<file path="src/rtl/wb_timer.sv">
// wb_timer: Wishbone-attached down-counting timer with prescaler,
// auto-reload and a level interrupt.
`timescale 1ns/1ps
module wb_timer #(
    parameter int unsigned PRESCALE_W = 8,
    parameter logic [31:0] RST_LOAD   = 32'h0000_0000
) (
    input  logic        i_clk,
    input  logic        i_arst_n,
    input  logic        i_wb_we,
    input  logic [3:0]  i_wb_sel,
    input  logic [31:0] i_wb_adr,
    input  logic [31:0] i_wb_dat,
    input  logic        i_wb_cyc,
    input  logic        i_wb_stb,
    output logic [31:0] o_wb_dat,
    output logic        o_wb_ack,
    output logic        o_irq
);

    localparam logic [1:0] A_CTRL   = 2'd0;
    localparam logic [1:0] A_LOAD   = 2'd1;
    localparam logic [1:0] A_COUNT  = 2'd2;
    localparam logic [1:0] A_STATUS = 2'd3;

    logic                  r_ack;
    logic [31:0]           r_dat;
    logic                  r_en;
    logic                  r_auto;
    logic                  r_irq_en;
    logic [PRESCALE_W-1:0] r_prescale;
    logic [PRESCALE_W-1:0] r_pcnt;
    logic [31:0]           r_load;
    logic [31:0]           r_count;
    logic                  r_expired;

    logic                  w_req;
    logic                  w_wr;
    logic                  w_wr_ctrl;
    logic                  w_wr_load;
    logic                  w_wr_count;
    logic                  w_wr_status;
    logic [31:0]           w_mask;
    logic [31:0]           w_ctrl_rd;
    logic [31:0]           w_rd_mux;
    logic                  w_tick;
    logic                  w_expire;
    logic                  w_en_nx;
    logic                  w_auto_nx;
    logic                  w_irq_en_nx;
    logic [PRESCALE_W-1:0] w_pre_nx;
    logic [PRESCALE_W-1:0] w_pcnt_nx;
    logic [31:0]           w_load_nx;
    logic [31:0]           w_count_nx;
    logic                  w_exp_nx;
    logic                  w_unused;

    assign w_unused = ^{i_wb_adr[31:4], i_wb_adr[1:0]};

    assign w_req  = i_wb_cyc & i_wb_stb & ~r_ack;
    // A write with no byte selected is acked but touches no state.
    assign w_wr   = w_req & i_wb_we & (|i_wb_sel);
    assign w_mask = {{8{i_wb_sel[3]}}, {8{i_wb_sel[2]}},
                     {8{i_wb_sel[1]}}, {8{i_wb_sel[0]}}};

    assign w_wr_ctrl   = w_wr & (i_wb_adr[3:2] == A_CTRL);
    assign w_wr_load   = w_wr & (i_wb_adr[3:2] == A_LOAD);
    assign w_wr_count  = w_wr & (i_wb_adr[3:2] == A_COUNT);
    assign w_wr_status = w_wr & (i_wb_adr[3:2] == A_STATUS);

    assign w_tick   = r_en & (r_pcnt == r_prescale);
    assign w_expire = w_tick & (r_count == 32'd0);

    assign o_irq    = r_expired & r_irq_en;
    assign o_wb_ack = r_ack;
    assign o_wb_dat = r_dat;

    // Assemble CTRL read view and select the read data word.
    always_comb begin
        w_ctrl_rd = 32'd0;
        w_ctrl_rd[0] = r_en;
        w_ctrl_rd[1] = r_auto;
        w_ctrl_rd[2] = r_irq_en;
        w_ctrl_rd[8 +: PRESCALE_W] = r_prescale;
        case (i_wb_adr[3:2])
            A_CTRL:  w_rd_mux = w_ctrl_rd;
            A_LOAD:  w_rd_mux = r_load;
            A_COUNT: w_rd_mux = r_count;
            default: w_rd_mux = {31'd0, r_expired};
        endcase
    end

    // Next-state of timer registers; bus writes override timer events.
    always_comb begin
        w_en_nx     = r_en;
        w_auto_nx   = r_auto;
        w_irq_en_nx = r_irq_en;
        w_pre_nx    = r_prescale;
        w_load_nx   = r_load;
        w_count_nx  = r_count;
        w_exp_nx    = r_expired;
        w_pcnt_nx   = r_pcnt;

        if (w_expire && !r_auto) w_en_nx = 1'b0;
        if (w_wr_ctrl) begin
            if (i_wb_sel[0]) begin
                w_en_nx     = i_wb_dat[0];
                w_auto_nx   = i_wb_dat[1];
                w_irq_en_nx = i_wb_dat[2];
            end
            for (int b = 0; b < PRESCALE_W; b++) begin
                if (w_mask[8+b]) w_pre_nx[b] = i_wb_dat[8+b];
            end
        end

        if (w_wr_load)
            w_load_nx = (r_load & ~w_mask) | (i_wb_dat & w_mask);

        if (w_wr_count)
            w_count_nx = (r_count & ~w_mask) | (i_wb_dat & w_mask);
        else if (w_tick) begin
            if (r_count != 32'd0) w_count_nx = r_count - 32'd1;
            else if (r_auto)      w_count_nx = r_load;
            else                  w_count_nx = 32'd0;
        end

        if (w_expire)
            w_exp_nx = 1'b1;
        else if (w_wr_status && i_wb_sel[0] && i_wb_dat[0])
            w_exp_nx = 1'b0;

        // Counter is parked at 0 whenever EN is, or will be, low.
        if (!r_en || !w_en_nx || w_tick) w_pcnt_nx = '0;
        else                              w_pcnt_nx = r_pcnt + 1'b1;
    end

    // Bus response: one-cycle ack pulse, read data captured on reads.
    always_ff @(posedge i_clk or negedge i_arst_n) begin
        if (!i_arst_n) begin
            r_ack <= 1'b0;
            r_dat <= 32'd0;
        end else begin
            r_ack <= i_wb_cyc & i_wb_stb & ~r_ack;
            if (w_req && !i_wb_we) r_dat <= w_rd_mux;
        end
    end

    // Timer state registers.
    always_ff @(posedge i_clk or negedge i_arst_n) begin
        if (!i_arst_n) begin
            r_en       <= 1'b0;
            r_auto     <= 1'b0;
            r_irq_en   <= 1'b0;
            r_prescale <= '0;
            r_pcnt     <= '0;
            r_load     <= RST_LOAD;
            r_count    <= 32'd0;
            r_expired  <= 1'b0;
        end else begin
            r_en       <= w_en_nx;
            r_auto     <= w_auto_nx;
            r_irq_en   <= w_irq_en_nx;
            r_prescale <= w_pre_nx;
            r_pcnt     <= w_pcnt_nx;
            r_load     <= w_load_nx;
            r_count    <= w_count_nx;
            r_expired  <= w_exp_nx;
        end
    end

endmodule

</file>
<file path="config.mk">
export PLATFORM = ihp-sg13g2
export DESIGN_NAME = wb_timer
export DESIGN_NICKNAME = d
export VERILOG_FILES = /design/src/rtl/wb_timer.sv
export SDC_FILE = /design/constraint.sdc
export NUM_CORES = 1
export LEC_CHECK = 0
export BUFFER_PORTS_ARGS = -buffer_cell sg13g2_buf_2
export CAP_MARGIN = 10
export CORE_UTILIZATION = 53
export DETAILED_ROUTE_END_ITERATION = 6
export GPL_TIMING_DRIVEN = 0
export HOLD_SLACK_MARGIN = 0.03
export PLACE_DENSITY = 0.77
export SYNTH_ARGS = -nofsm -noshare
export SYNTH_HDL_FRONTEND = slang
export SYNTH_SLANG_ARGS = --single-unit
export TNS_END_PERCENT = 30
</file>
<file path="constraint.sdc">
create_clock -name i_clk -period 1.78 [get_ports i_clk]
set_clock_uncertainty 0.1 [all_clocks]
set_input_delay 0.267 -clock i_clk [delete_from_list [all_inputs] [get_ports i_clk]]
set_output_delay 0.267 -clock i_clk [all_outputs]
set_load 0.03 [all_outputs]
</file>
==> results.md, run 1 <==
* WS Path Type: reg -> reg
* Hold Crit Depth at 4
* Maximum vdd drop at 0.0313 V
* Metal2 WL at 13,800 um
* Max-fanout violation count at 1
* Post-Synthesis Cells at 672
* Cell Rows at 38
* Final WL at 28,400 um
* Largest net degree at the start of global routing at 17
* Die Ht at 183 um
* CP Max Fanout at 8
* FF-to-FF End: r_count[18]
* Clk slew on worst S/H paths at 20 ps
* Unrepaired setup endpoints after global routing: true
* Worst rel slew slack at 0.791
* Routed length per instance at 31.4 um
* Power per Cell Area at 677 nW/um^2
* Post-detail-place hpwl at 21,000 um
* Remaining global-route overflow at 0
* Final worst-path cycle share at 0.968
* Reg-to-reg slack, setup at 60 ps
* DRC at 0
* Achievable frequency at 580 MHz
* Via count at 6,196
* Final antenna diode count at 0
* First-pass GRT wire length at 43,300 um
* DIE AREA at 33,400 sq um
* Tapcell Cnt at 0
* Status: finished, violations left
* Setup Viol. Count Final at 0
* Root Driver: buf_8
* Worst path arrival time at 1860 ps
* Initial core utilization at 0.546
* Yosys reg bits at 117
* Critical Path Start Type: register
* Sequential area share after synthesis at 0.496
* Required @ worst endpoint at 1920 ps
* Later-pin clock latency in the skew report at 370 ps
* # fillers at 950
* Core area at 21,200 sq um
* Max layer used: Metal5
* Detailed Route Iter0 Violations at 571
* Hold Slack at 72.1 ps
* Syn_nets at 745
* Vias in the first global route at 6,086
* Total of max-cap violations at 0
* YS warnings at 1
* Minimum clock period after layout at 1720 ps
* Metal3 wire len at 12,200 um
* Syn avg cell area at 17.2 sq um
* Pre-CTS WS at -581 ps
* P_leak at 511 nW
* CTS tree: built
* Metal4 wire len at 2400 um
* Fraction of layout cells with a size suffix above 1 at 0.202
* Failing checks: fanout limit
* Final ANT Viol Nets at 0
* H-tree Lvls at 5
* Worst r2r src: r_count[15]
* Hold Path Class: in -> reg
* Layout Cells excl Fill at 903
* Die Width at 183 um
* Drt pass-1 iters at 5
* I/O Buffers at 74
* PnR worst setup slack at 56.6 ps
* Initial antenna violation count at 0
* Netlist cell types at 35
* Critical Path Sink Type: register
* CTS Sinks at 117
* Final core utilization at 0.705
* Slew Limit Fails at 0
* GRT Resource Usage Total at 0.114
* Placed cells at 800
* Maximum root-to-sink buffer count at 3
* Hold Vio Cnt, Final at 0
* Endpoint, Worst Hold: o_wb_ack
* Slew @ Worst Pin at 524 ps
* Nets@finish at 967
* P&R area growth vs syn at 29.0%
* I/O Pins at 107
* Synth Cell Area at 11,600 sq um
* Routability cong. at 0.479
* HP Start: i_wb_stb
* R2R cell count at 9
* CTS buffer count at 49
* Vias/cell at 6.86
* Post-Route Setup TNS at 0 ps
==> metal layers <==
layer   vias up  track usage
Metal5        -            0
Metal4        6      0.00309
Metal3      330        0.171
Metal2     2916        0.297
Metal1     2944            -
==> logic make-up after synthesis <==
| group | count (synthesis) | synth area share |
|---|---|---|
| flip-flops | 117 | 0.496 |
| multiplexers | 58 | 0.0927 |
| AND/OR/NAND/NOR | 222 | 0.178 |
| buffers and inverters | 84 | 0.0582 |
| XOR/XNOR | 24 | 0.0301 |
| AO/OA/AOI/OAI | 167 | 0.145 |
==> cell type report <==
| type | count | area (sq um) | area share |
|---|---|---|---|
| clock inverter | 11 | 59.9 | 0.00401 |
| sequential | 117 | 5730 | 0.384 |
| multi-input combinational | 471 | 5220 | 0.350 |
| inverter | 31 | 171 | 0.0114 |
| buffer | 53 | 508 | 0.0341 |
| clock buffer | 49 | 1500 | 0.101 |
| timing repair buffer | 171 | 1720 | 0.115 |
==> critical path, cell delays in order (launching register included) <==
cell and delay (ps):
dfrbpq_1 240, nor4_2 230, and2_2 180, and4_1 180
buf_8 100, nand2_2 110, buf_8 120, buf_2 130
o21ai_1 120, a21oi_1 90
==> cell usage in the layout (no fill, tap or decap), types with 5 or more instances in the layout <==
cell type	n
dfrbpq_1	117
buf_2	93
buf_1	84
a21oi_1	61
nor2_1	58
mux2_1	57
a22oi_1	49
o21ai_1	42
inv_1	41
buf_8	37
dlygate4sd3_1	32
nand2_1	30
and2_1	25
nand3_1	21
xnor2_1	18
nor3_1	17
buf_16	16
a221oi_1	13
buf_4	11
nor4_2	9
nor4_1	8
nand4_1	7
nand2b_1	7
xor2_1	6
nor2_2	5
nor2b_1	5
==> what timing repair did <==
item,4_1_cts,5_1_grt
setup buffers,5,6
gates resized for setup,7,16
gates cloned,0,0
pin swaps,2,3
setup endpoints to repair,26,28
endpoints found under the hold margin,59,0
hold buffers,32,0
==> report_power, final <==
group	internal, W	total, W	switching [W]
logic	0.000723	0.00162	0.000900
registers	0.00435	0.00473	0.000376
clock network	0.00268	0.00374	0.00106
==> state kept, by name, indices dropped and copies added (netlist names) <==
name        count
o_wb_dat       32
r_count        32
r_load         32
r_pcnt          8
r_prescale      8
o_wb_ack        1
r_auto          1
r_en            1
r_expired       1
r_irq_en        1
==> stage by stage <==
stage | area (sq um) | power, W
detailed placement | 12600 | 0.00623
CTS | 14800 | 0.0101
global route | 14900 | 0.0104
global placement | 12200 | 0.00612
floorplan | 11600 | 0.00566
finish | 14900 | 0.0101
==> synth_stat cells, drive strengths merged <==
cell | instances | share of area
nand4 | 7 | 0.0066
or3 | 4 | 0.0044
a21o | 2 | 0.0022
nand3b | 4 | 0.0044
and3 | 1 | 0.0011
nand2 | 34 | 0.022
mux4 | 1 | 0.0033
mux2 | 57 | 0.089
a22oi | 49 | 0.046
o21ai | 42 | 0.033
or2 | 4 | 0.0031
nand3 | 21 | 0.016
and2 | 27 | 0.021
nor2b | 5 | 0.0039
buf | 53 | 0.043
nor4 | 17 | 0.023
a221oi | 13 | 0.016
inv | 31 | 0.015
and4 | 4 | 0.0050
or4 | 3 | 0.0038
a21oi | 61 | 0.048
xnor2 | 18 | 0.023
nor2 | 63 | 0.041
xor2 | 6 | 0.0075
nand2b | 7 | 0.0055
nor3 | 21 | 0.016
dfrbpq | 117 | 0.50
==> how the worst max path moves through the flow <==
| stage | from | to | slack, ps | cells after the start |
|---|---|---|---|---|
| after global placement | i_arst_n | o_wb_dat[26] | -250 | 1 |
| after global routing | r_count[18] | r_count[26] | -6 | 8 |
| after floorplan | r_count[2] | r_count[26] | 370 | 7 |
| final | r_count[15] | r_count[18] | 60 | 9 |
| after CTS | r_count[17] | r_count[30] | 8 | 9 |
| after detailed placement | i_wb_sel[3] | r_count[26] | -580 | 12 |
No activity file was read; power rests on OpenSTA's default activity.
==> inputs of run 2 (changes only) <==
- CORE_UTILIZATION: 53 -> 55
- PLACE_DENSITY: 0.77 -> 0.79
==> results.md, run 2 (same netlist as run 1, synthesis figures left out) <==
* Total of max-cap violations at 0 (unchanged)
* GRT Resource Usage Total at 0.120 (was 0.114)
* Hold Slack at 91.1 ps (was 72.1 ps)
* First-pass GRT wire length at 44,600 um (was 43,300 um)
* Remaining global-route overflow at 0 (unchanged)
* Failing checks: fanout limit (unchanged)
* DIE AREA at 32,400 sq um (was 33,400 sq um)
* Tapcell Cnt at 0 (unchanged)
* Post-detail-place hpwl at 21,200 um (was 21,000 um)
* Most common cell after layout, fill and taps aside: dfrbpq_1 (unchanged)
* Achievable frequency at 589 MHz (was 580 MHz)
* Status: finished, violations left (unchanged)
* Worst path arrival time at 1830 ps (was 1860 ps)
* Required @ worst endpoint at 1910 ps (was 1920 ps)
* Fraction of layout cells with a size suffix above 1 at 0.197 (was 0.202)
* P&R area growth vs syn at 28.8% (was 29.0%)
* Crit path top cell by count: buf_2 (was buf_8)
* Vias/cell at 7.03 (was 6.86)
* Die Width at 180 um (was 183 um)
* Power per Cell Area at 679 nW/um^2 (was 677 nW/um^2)
* CP Max Fanout at 8 (unchanged)
* DRC at 0 (unchanged)
* CTS buffer count at 49 (unchanged)
* Max-fanout violation count at 1 (unchanged)
* Minimum clock period after layout at 1700 ps (was 1720 ps)
* Final WL at 29,400 um (was 28,400 um)
* Root Driver: buf_8 (unchanged)
* CTS tree: built (unchanged)
* Cell Rows at 37 (was 38)
* Layout Cells excl Fill at 903 (unchanged)
* Unrepaired setup endpoints after global routing: true (unchanged)
* Max incr delay on CP at 170 ps (was 240 ps)
* Via count at 6,345 (was 6,196)
* Hold Vio Cnt, Final at 0 (unchanged)
* Placed cells at 798 (was 800)
* Initial antenna violation count at 0 (unchanged)
* Die Ht at 180 um (was 183 um)
* Worst rel slew slack at 0.784 (was 0.791)
* WS Path Type: reg -> reg (unchanged)
* CTS Sinks at 117 (unchanged)
* P_leak at 464 nW (was 511 nW)
* Clk slew on worst S/H paths at 20 ps (about the same)
* Slew Limit Fails at 0 (unchanged)
* Slew @ Worst Pin at 541 ps (was 524 ps)
* Critical Path Sink Type: register (unchanged)
* Later-pin clock latency in the skew report at 370 ps (about the same)
* Final ANT Viol Nets at 0 (unchanged)
* Post-layout instance area at 14,900 sq um (about the same)
* I/O Pins at 107 (unchanged)
* Maximum vdd drop at 0.00876 V (was 0.0313 V)
* Nets@finish at 967 (unchanged)
* Most frequent cells in the layout: dfrbpq_1 (116), buf_2 (93), buf_1 (86) (was dfrbpq_1 (117), buf_2 (93), buf_1 (84))
* Routability cong. at 0.498 (was 0.479)
* Largest net degree at the start of global routing at 17 (unchanged)
* Maximum root-to-sink buffer count at 3 (unchanged)
* Final worst-path cycle share at 0.953 (was 0.968)
* Slowest cell on the critical path: dfrbpq_1 (unchanged)
* Final antenna diode count at 0 (unchanged)
* Detailed Route Iter0 Violations at 500 (was 571)
* Core area at 20,200 sq um (was 21,200 sq um)
* I/O Buffers at 74 (unchanged)
* H-tree Lvls at 5 (unchanged)
* Crit-path cells: nand3b_1 -> buf_2 -> nor3_1 -> buf_2 -> buf_2 -> and2_1 -> buf_2 -> buf_2 -> nor2_1 -> o21ai_1 -> o21ai_1 (was nor4_2 -> and2_2 -> and4_1 -> buf_8 -> nand2_2 -> buf_8 -> buf_2 -> o21ai_1 -> a21oi_1)
* Vias in the first global route at 6,205 (was 6,086)
* Setup Viol. Count Final at 0 (unchanged)
* Routed length per instance at 32.5 um (was 31.4 um)
* Drt pass-1 iters at 5 (unchanged)
* Initial core utilization at 0.572 (was 0.546)
* Critical Path Start Type: register (unchanged)
* Hold Path Class: in -> reg (unchanged)
* Area post-placement at 12,600 sq um (about the same)
-- run 2: power by group --
part / total [W] / internal (W) / switching, W
Combinational: 0.00161 / 0.000701 / 0.000908
Sequential: 0.00474 / 0.00436 / 0.000383
Clock: 0.00377 / 0.00268 / 0.00109
-- run 2: cell type report --
cell class              instances  area (sq um)
flip-flops and latches        117          5730
clock inverters                11          59.9
clock buffers                  49          1500
multi-input cells             471          5200
inverters                      31           171
fillers                       827          5320
repair buffers                172          1730
plain buffers                  52           495
-- run 2: per-layer routing --
| metal | vias up | global-route usage | share of wire | wire length (um) |
|---|---|---|---|---|
| Metal5 | - | 0.000107 | 0.0045 | 132 |
| Metal4 | 21 | 0.0129 | 0.099 | 2910 |
| Metal3 | 434 | 0.175 | 0.41 | 12000 |
| Metal2 | 2942 | 0.307 | 0.49 | 14400 |
| Metal1 | 2948 | - | - | - |
-- run 2: per-stage QoR --
step,total power [W],setup slack (ps),utilization,setup TNS [ps]
global placement,0.00612,-234,0.606,-24390
CTS,0.0101,1.38,0.729,0
floorplan,0.00566,373,-,0
detailed placement,0.00623,-513,0.624,-7770
global route,0.0104,-28.4,0.737,-39.4
finish,0.0101,83.0,0.737,0
-- run 2: what timing repair did --
item                       in CTS  in global routing
hold buffers                   32                  0
setup buffers                   1                 13
gates resized for setup         8                 14
setup endpoints to repair      26                 25
hold endpoints to repair       58                  0
pin swaps                       2                 10
-- run 2: path summary, 6_finish.rpt --
check	start	to	slack [ps]	cells after the start
max	o_wb_ack	r_count[29]	80	11
min	i_wb_stb	o_wb_ack	90	4
max reg2reg	o_wb_ack	r_count[29]	80	11
min reg2reg	o_wb_dat[19]	o_wb_dat[19]	210	2
max in group asynchronous	i_arst_n	r_irq_en	610	5
min in group asynchronous	i_arst_n	r_load[14]	180	2
-- run 2: worst max-delay path, delay by kind of cell, from the launching register on --
| family | cells | cell delay (ps) |
|---|---|---|
| buffers and inverters | 5 | 590 |
| DFF | 1 | 170 |
| and+or+nand+nor | 4 | 480 |
| AOI/OAI and AO/OA | 2 | 230 |
==> inputs of run 3 (changes only) <==
- CTS_BUF_LIST: not set -> sg13g2_buf_8
==> results.md, run 3 (same netlist as run 1, synthesis figures left out) <==
* Later-pin clock latency in the skew report at 300 ps (was 370 ps)
* Largest net degree at the start of global routing at 17 (unchanged)
* Minimum clock period after layout at 1740 ps (was 1700 ps)
* Failing checks: fanout limit (unchanged)
* Max-fanout violation count at 1 (unchanged)
* Unrepaired setup endpoints after global routing: true (unchanged)
* Placed cells at 798 (unchanged)
* DRC at 0 (unchanged)
* Final WL at 28,100 um (was 29,400 um)
* Critical Path Sink Type: register (unchanged)
* FF-to-FF End: r_count[29] (unchanged)
* Hold Path Class: in -> reg (unchanged)
* Fraction of layout cells with a size suffix above 1 at 0.203 (was 0.197)
* Routed length per instance at 32.4 um (was 32.5 um)
* Critical Path Start Type: register (unchanged)
* WS Path Type: reg -> reg (unchanged)
* Post-detail-place hpwl at 21,200 um (unchanged)
* Tapcell Cnt at 0 (unchanged)
* WP buf/inv at 6 (was 5)
* Vias in the first global route at 6,022 (was 6,205)
* Max incr delay on CP at 170 ps (about the same)
* Max layer used: Metal5 (unchanged)
* Root Driver: buf_8 (unchanged)
* Hold Slack at 59.0 ps (was 91.1 ps)
* Nets@finish at 931 (was 967)
* Initial antenna violation count at 0 (unchanged)
* Hold_buf cts at 0 (was 32)
* Metal4 wire len at 2540 um (was 2910 um)
* Status: finished, violations left (unchanged)
* R2R cell count at 11 (unchanged)
* Maximum vdd drop at 0.00560 V (was 0.00876 V)
* Final antenna diode count at 0 (unchanged)
* Initial core utilization at 0.572 (unchanged)
* Die Ht at 180 um (unchanged)
* GRT Resource Usage Total at 0.116 (was 0.120)
* Area occupied by multi-input gates at 5210 sq um (was 5200 sq um)
* CP Max Fanout at 8 (unchanged)
* Most common cell after layout, fill and taps aside: dfrbpq_1 (unchanged)
* Metal3 wire len at 11,800 um (was 12,000 um)
* Core area at 20,200 sq um (unchanged)
* I/O Buffers at 74 (unchanged)
* CTS buffer count at 49 (unchanged)
* Remaining global-route overflow at 0 (unchanged)
* DIE AREA at 32,400 sq um (unchanged)
* Routability cong. at 0.498 (unchanged)
* P&R area growth vs syn at 20.9% (was 28.8%)
* First-pass GRT wire length at 43,200 um (was 44,600 um)
* CP delay by family, top: buffers and inverters (unchanged)
* HP Start: i_wb_dat[20] (was i_wb_stb)
* Metal2 WL at 13,800 um (was 14,400 um)
* Reg-to-reg slack, setup at 40 ps (was 80 ps)
* CTS Sinks at 117 (unchanged)
* Worst path arrival time at 1790 ps (was 1830 ps)
* P_leak at 492 nW (was 464 nW)
* Slowest cell on the critical path: dfrbpq_1 (unchanged)
* Detailed Route Iter0 Violations at 434 (was 500)
* Vias/cell at 6.98 (was 7.03)
* Layout Cells excl Fill at 867 (was 903)
* Achievable frequency at 574 MHz (was 589 MHz)
* Slew Limit Fails at 0 (unchanged)
* Maximum root-to-sink buffer count at 3 (unchanged)
* Die Width at 180 um (unchanged)
* Hold Vio Cnt, Final at 0 (unchanged)
* Crit-path cells: nand3b_1 -> buf_2 -> nor4_1 -> buf_2 -> buf_4 -> or4_1 -> buf_2 -> buf_4 -> buf_4 -> a22oi_1 -> o21ai_1 (was nand3b_1 -> buf_2 -> nor3_1 -> buf_2 -> buf_2 -> and2_1 -> buf_2 -> buf_2 -> nor2_1 -> o21ai_1 -> o21ai_1)
* Via count at 6,054 (was 6,345)
* Clk slew on worst S/H paths at 20 ps (about the same)
* Worst r2r src: o_wb_ack (unchanged)
* H-tree Lvls at 5 (unchanged)
* Setup Viol. Count Final at 0 (unchanged)
* Cell Rows at 37 (unchanged)
* Endpoint, Worst Hold: r_count[20] (was o_wb_ack)
* Required @ worst endpoint at 1830 ps (was 1910 ps)
* CTS tree: built (unchanged)
* # fillers at 925 (was 827)
* Final ANT Viol Nets at 0 (unchanged)
* Final worst-path cycle share at 0.979 (was 0.953)
* Most frequent cells in the layout: dfrbpq_1 (117), buf_2 (93), buf_1 (83) (was dfrbpq_1 (116), buf_2 (93), buf_1 (86))
* Register area at 5730 sq um (about the same)
* Drt pass-1 iters at 5 (unchanged)
* Worst rel slew slack at 0.768 (was 0.784)
* Power per Cell Area at 664 nW/um^2 (was 679 nW/um^2)
* I/O Pins at 107 (unchanged)
* Hold Crit Depth at 3 (was 4)
* Slew @ Worst Pin at 582 ps (was 541 ps)
* Total of max-cap violations at 0 (unchanged)
* Total Power at 0.00928 W (was 0.0101 W)
==> run 3: how the worst max path moves through the flow <==
stage                      startpoint  slack [ps]           end  depth (start not counted)
after floorplan            r_count[2]         370   r_count[26]                          7
after global placement       i_arst_n        -230  o_wb_dat[21]                          1
after detailed placement  i_wb_sel[3]        -510   r_count[17]                         12
after CTS                  r_count[1]           4    r_count[4]                          9
after global routing       r_count[1]         -40   r_count[15]                          9
final                        o_wb_ack          40   r_count[29]                         11
==> run 3: layout make-up <==
| class | instances | area share |
|---|---|---|
| plain buffers | 52 | 0.0354 |
| clock buffers | 49 | 0.0826 |
| clock inverters | 11 | 0.00428 |
| inverters | 31 | 0.0125 |
| multi-input cells | 471 | 0.372 |
| flip-flops and latches | 117 | 0.410 |
| repair buffers | 136 | 0.0830 |
==> run 3: power breakdown <==
group | switching [W] | internal, W
clock | 0.000960 | 0.00203
sequential | 0.000379 | 0.00435
combinational | 0.000897 | 0.000667
==> run 3: per-layer routing <==
metal	vias up	global-route usage
Metal5	-	0
Metal3	393	0.172
Metal4	16	0.00987
Metal2	2770	0.299
Metal1	2875	-
==> run 3: through the flow <==
step                instance area, sq um   util  worst slack [ps]  TNS, ps
CTS                                13900  0.686              4.48        0
global placement                   12200  0.606              -234   -24390
detailed placement                 12600  0.624              -513    -7770
floorplan                          11600      -               373        0
finish                             14000  0.692              37.5        0
global route                       14000  0.692             -40.4     -123
==> run 3: worst register-to-register path, stage delays in order (launching register included) <==
cell	delay (ps)
dfrbpq_1	170
nand3b_1	100
buf_2	120
nor4_1	160
buf_2	120
buf_4	130
or4_1	110
buf_2	100
buf_4	100
buf_4	140
a22oi_1	100
o21ai_1	140
==> run 3: what timing repair did <==
| item | in CTS | in global routing |
|---|---|---|
| setup buffers | 1 | 9 |
| pin swaps | 1 | 7 |
| endpoints found under the setup margin | 25 | 26 |
| gates resized for setup | 7 | 12 |
| endpoints found under the hold margin | 0 | 0 |
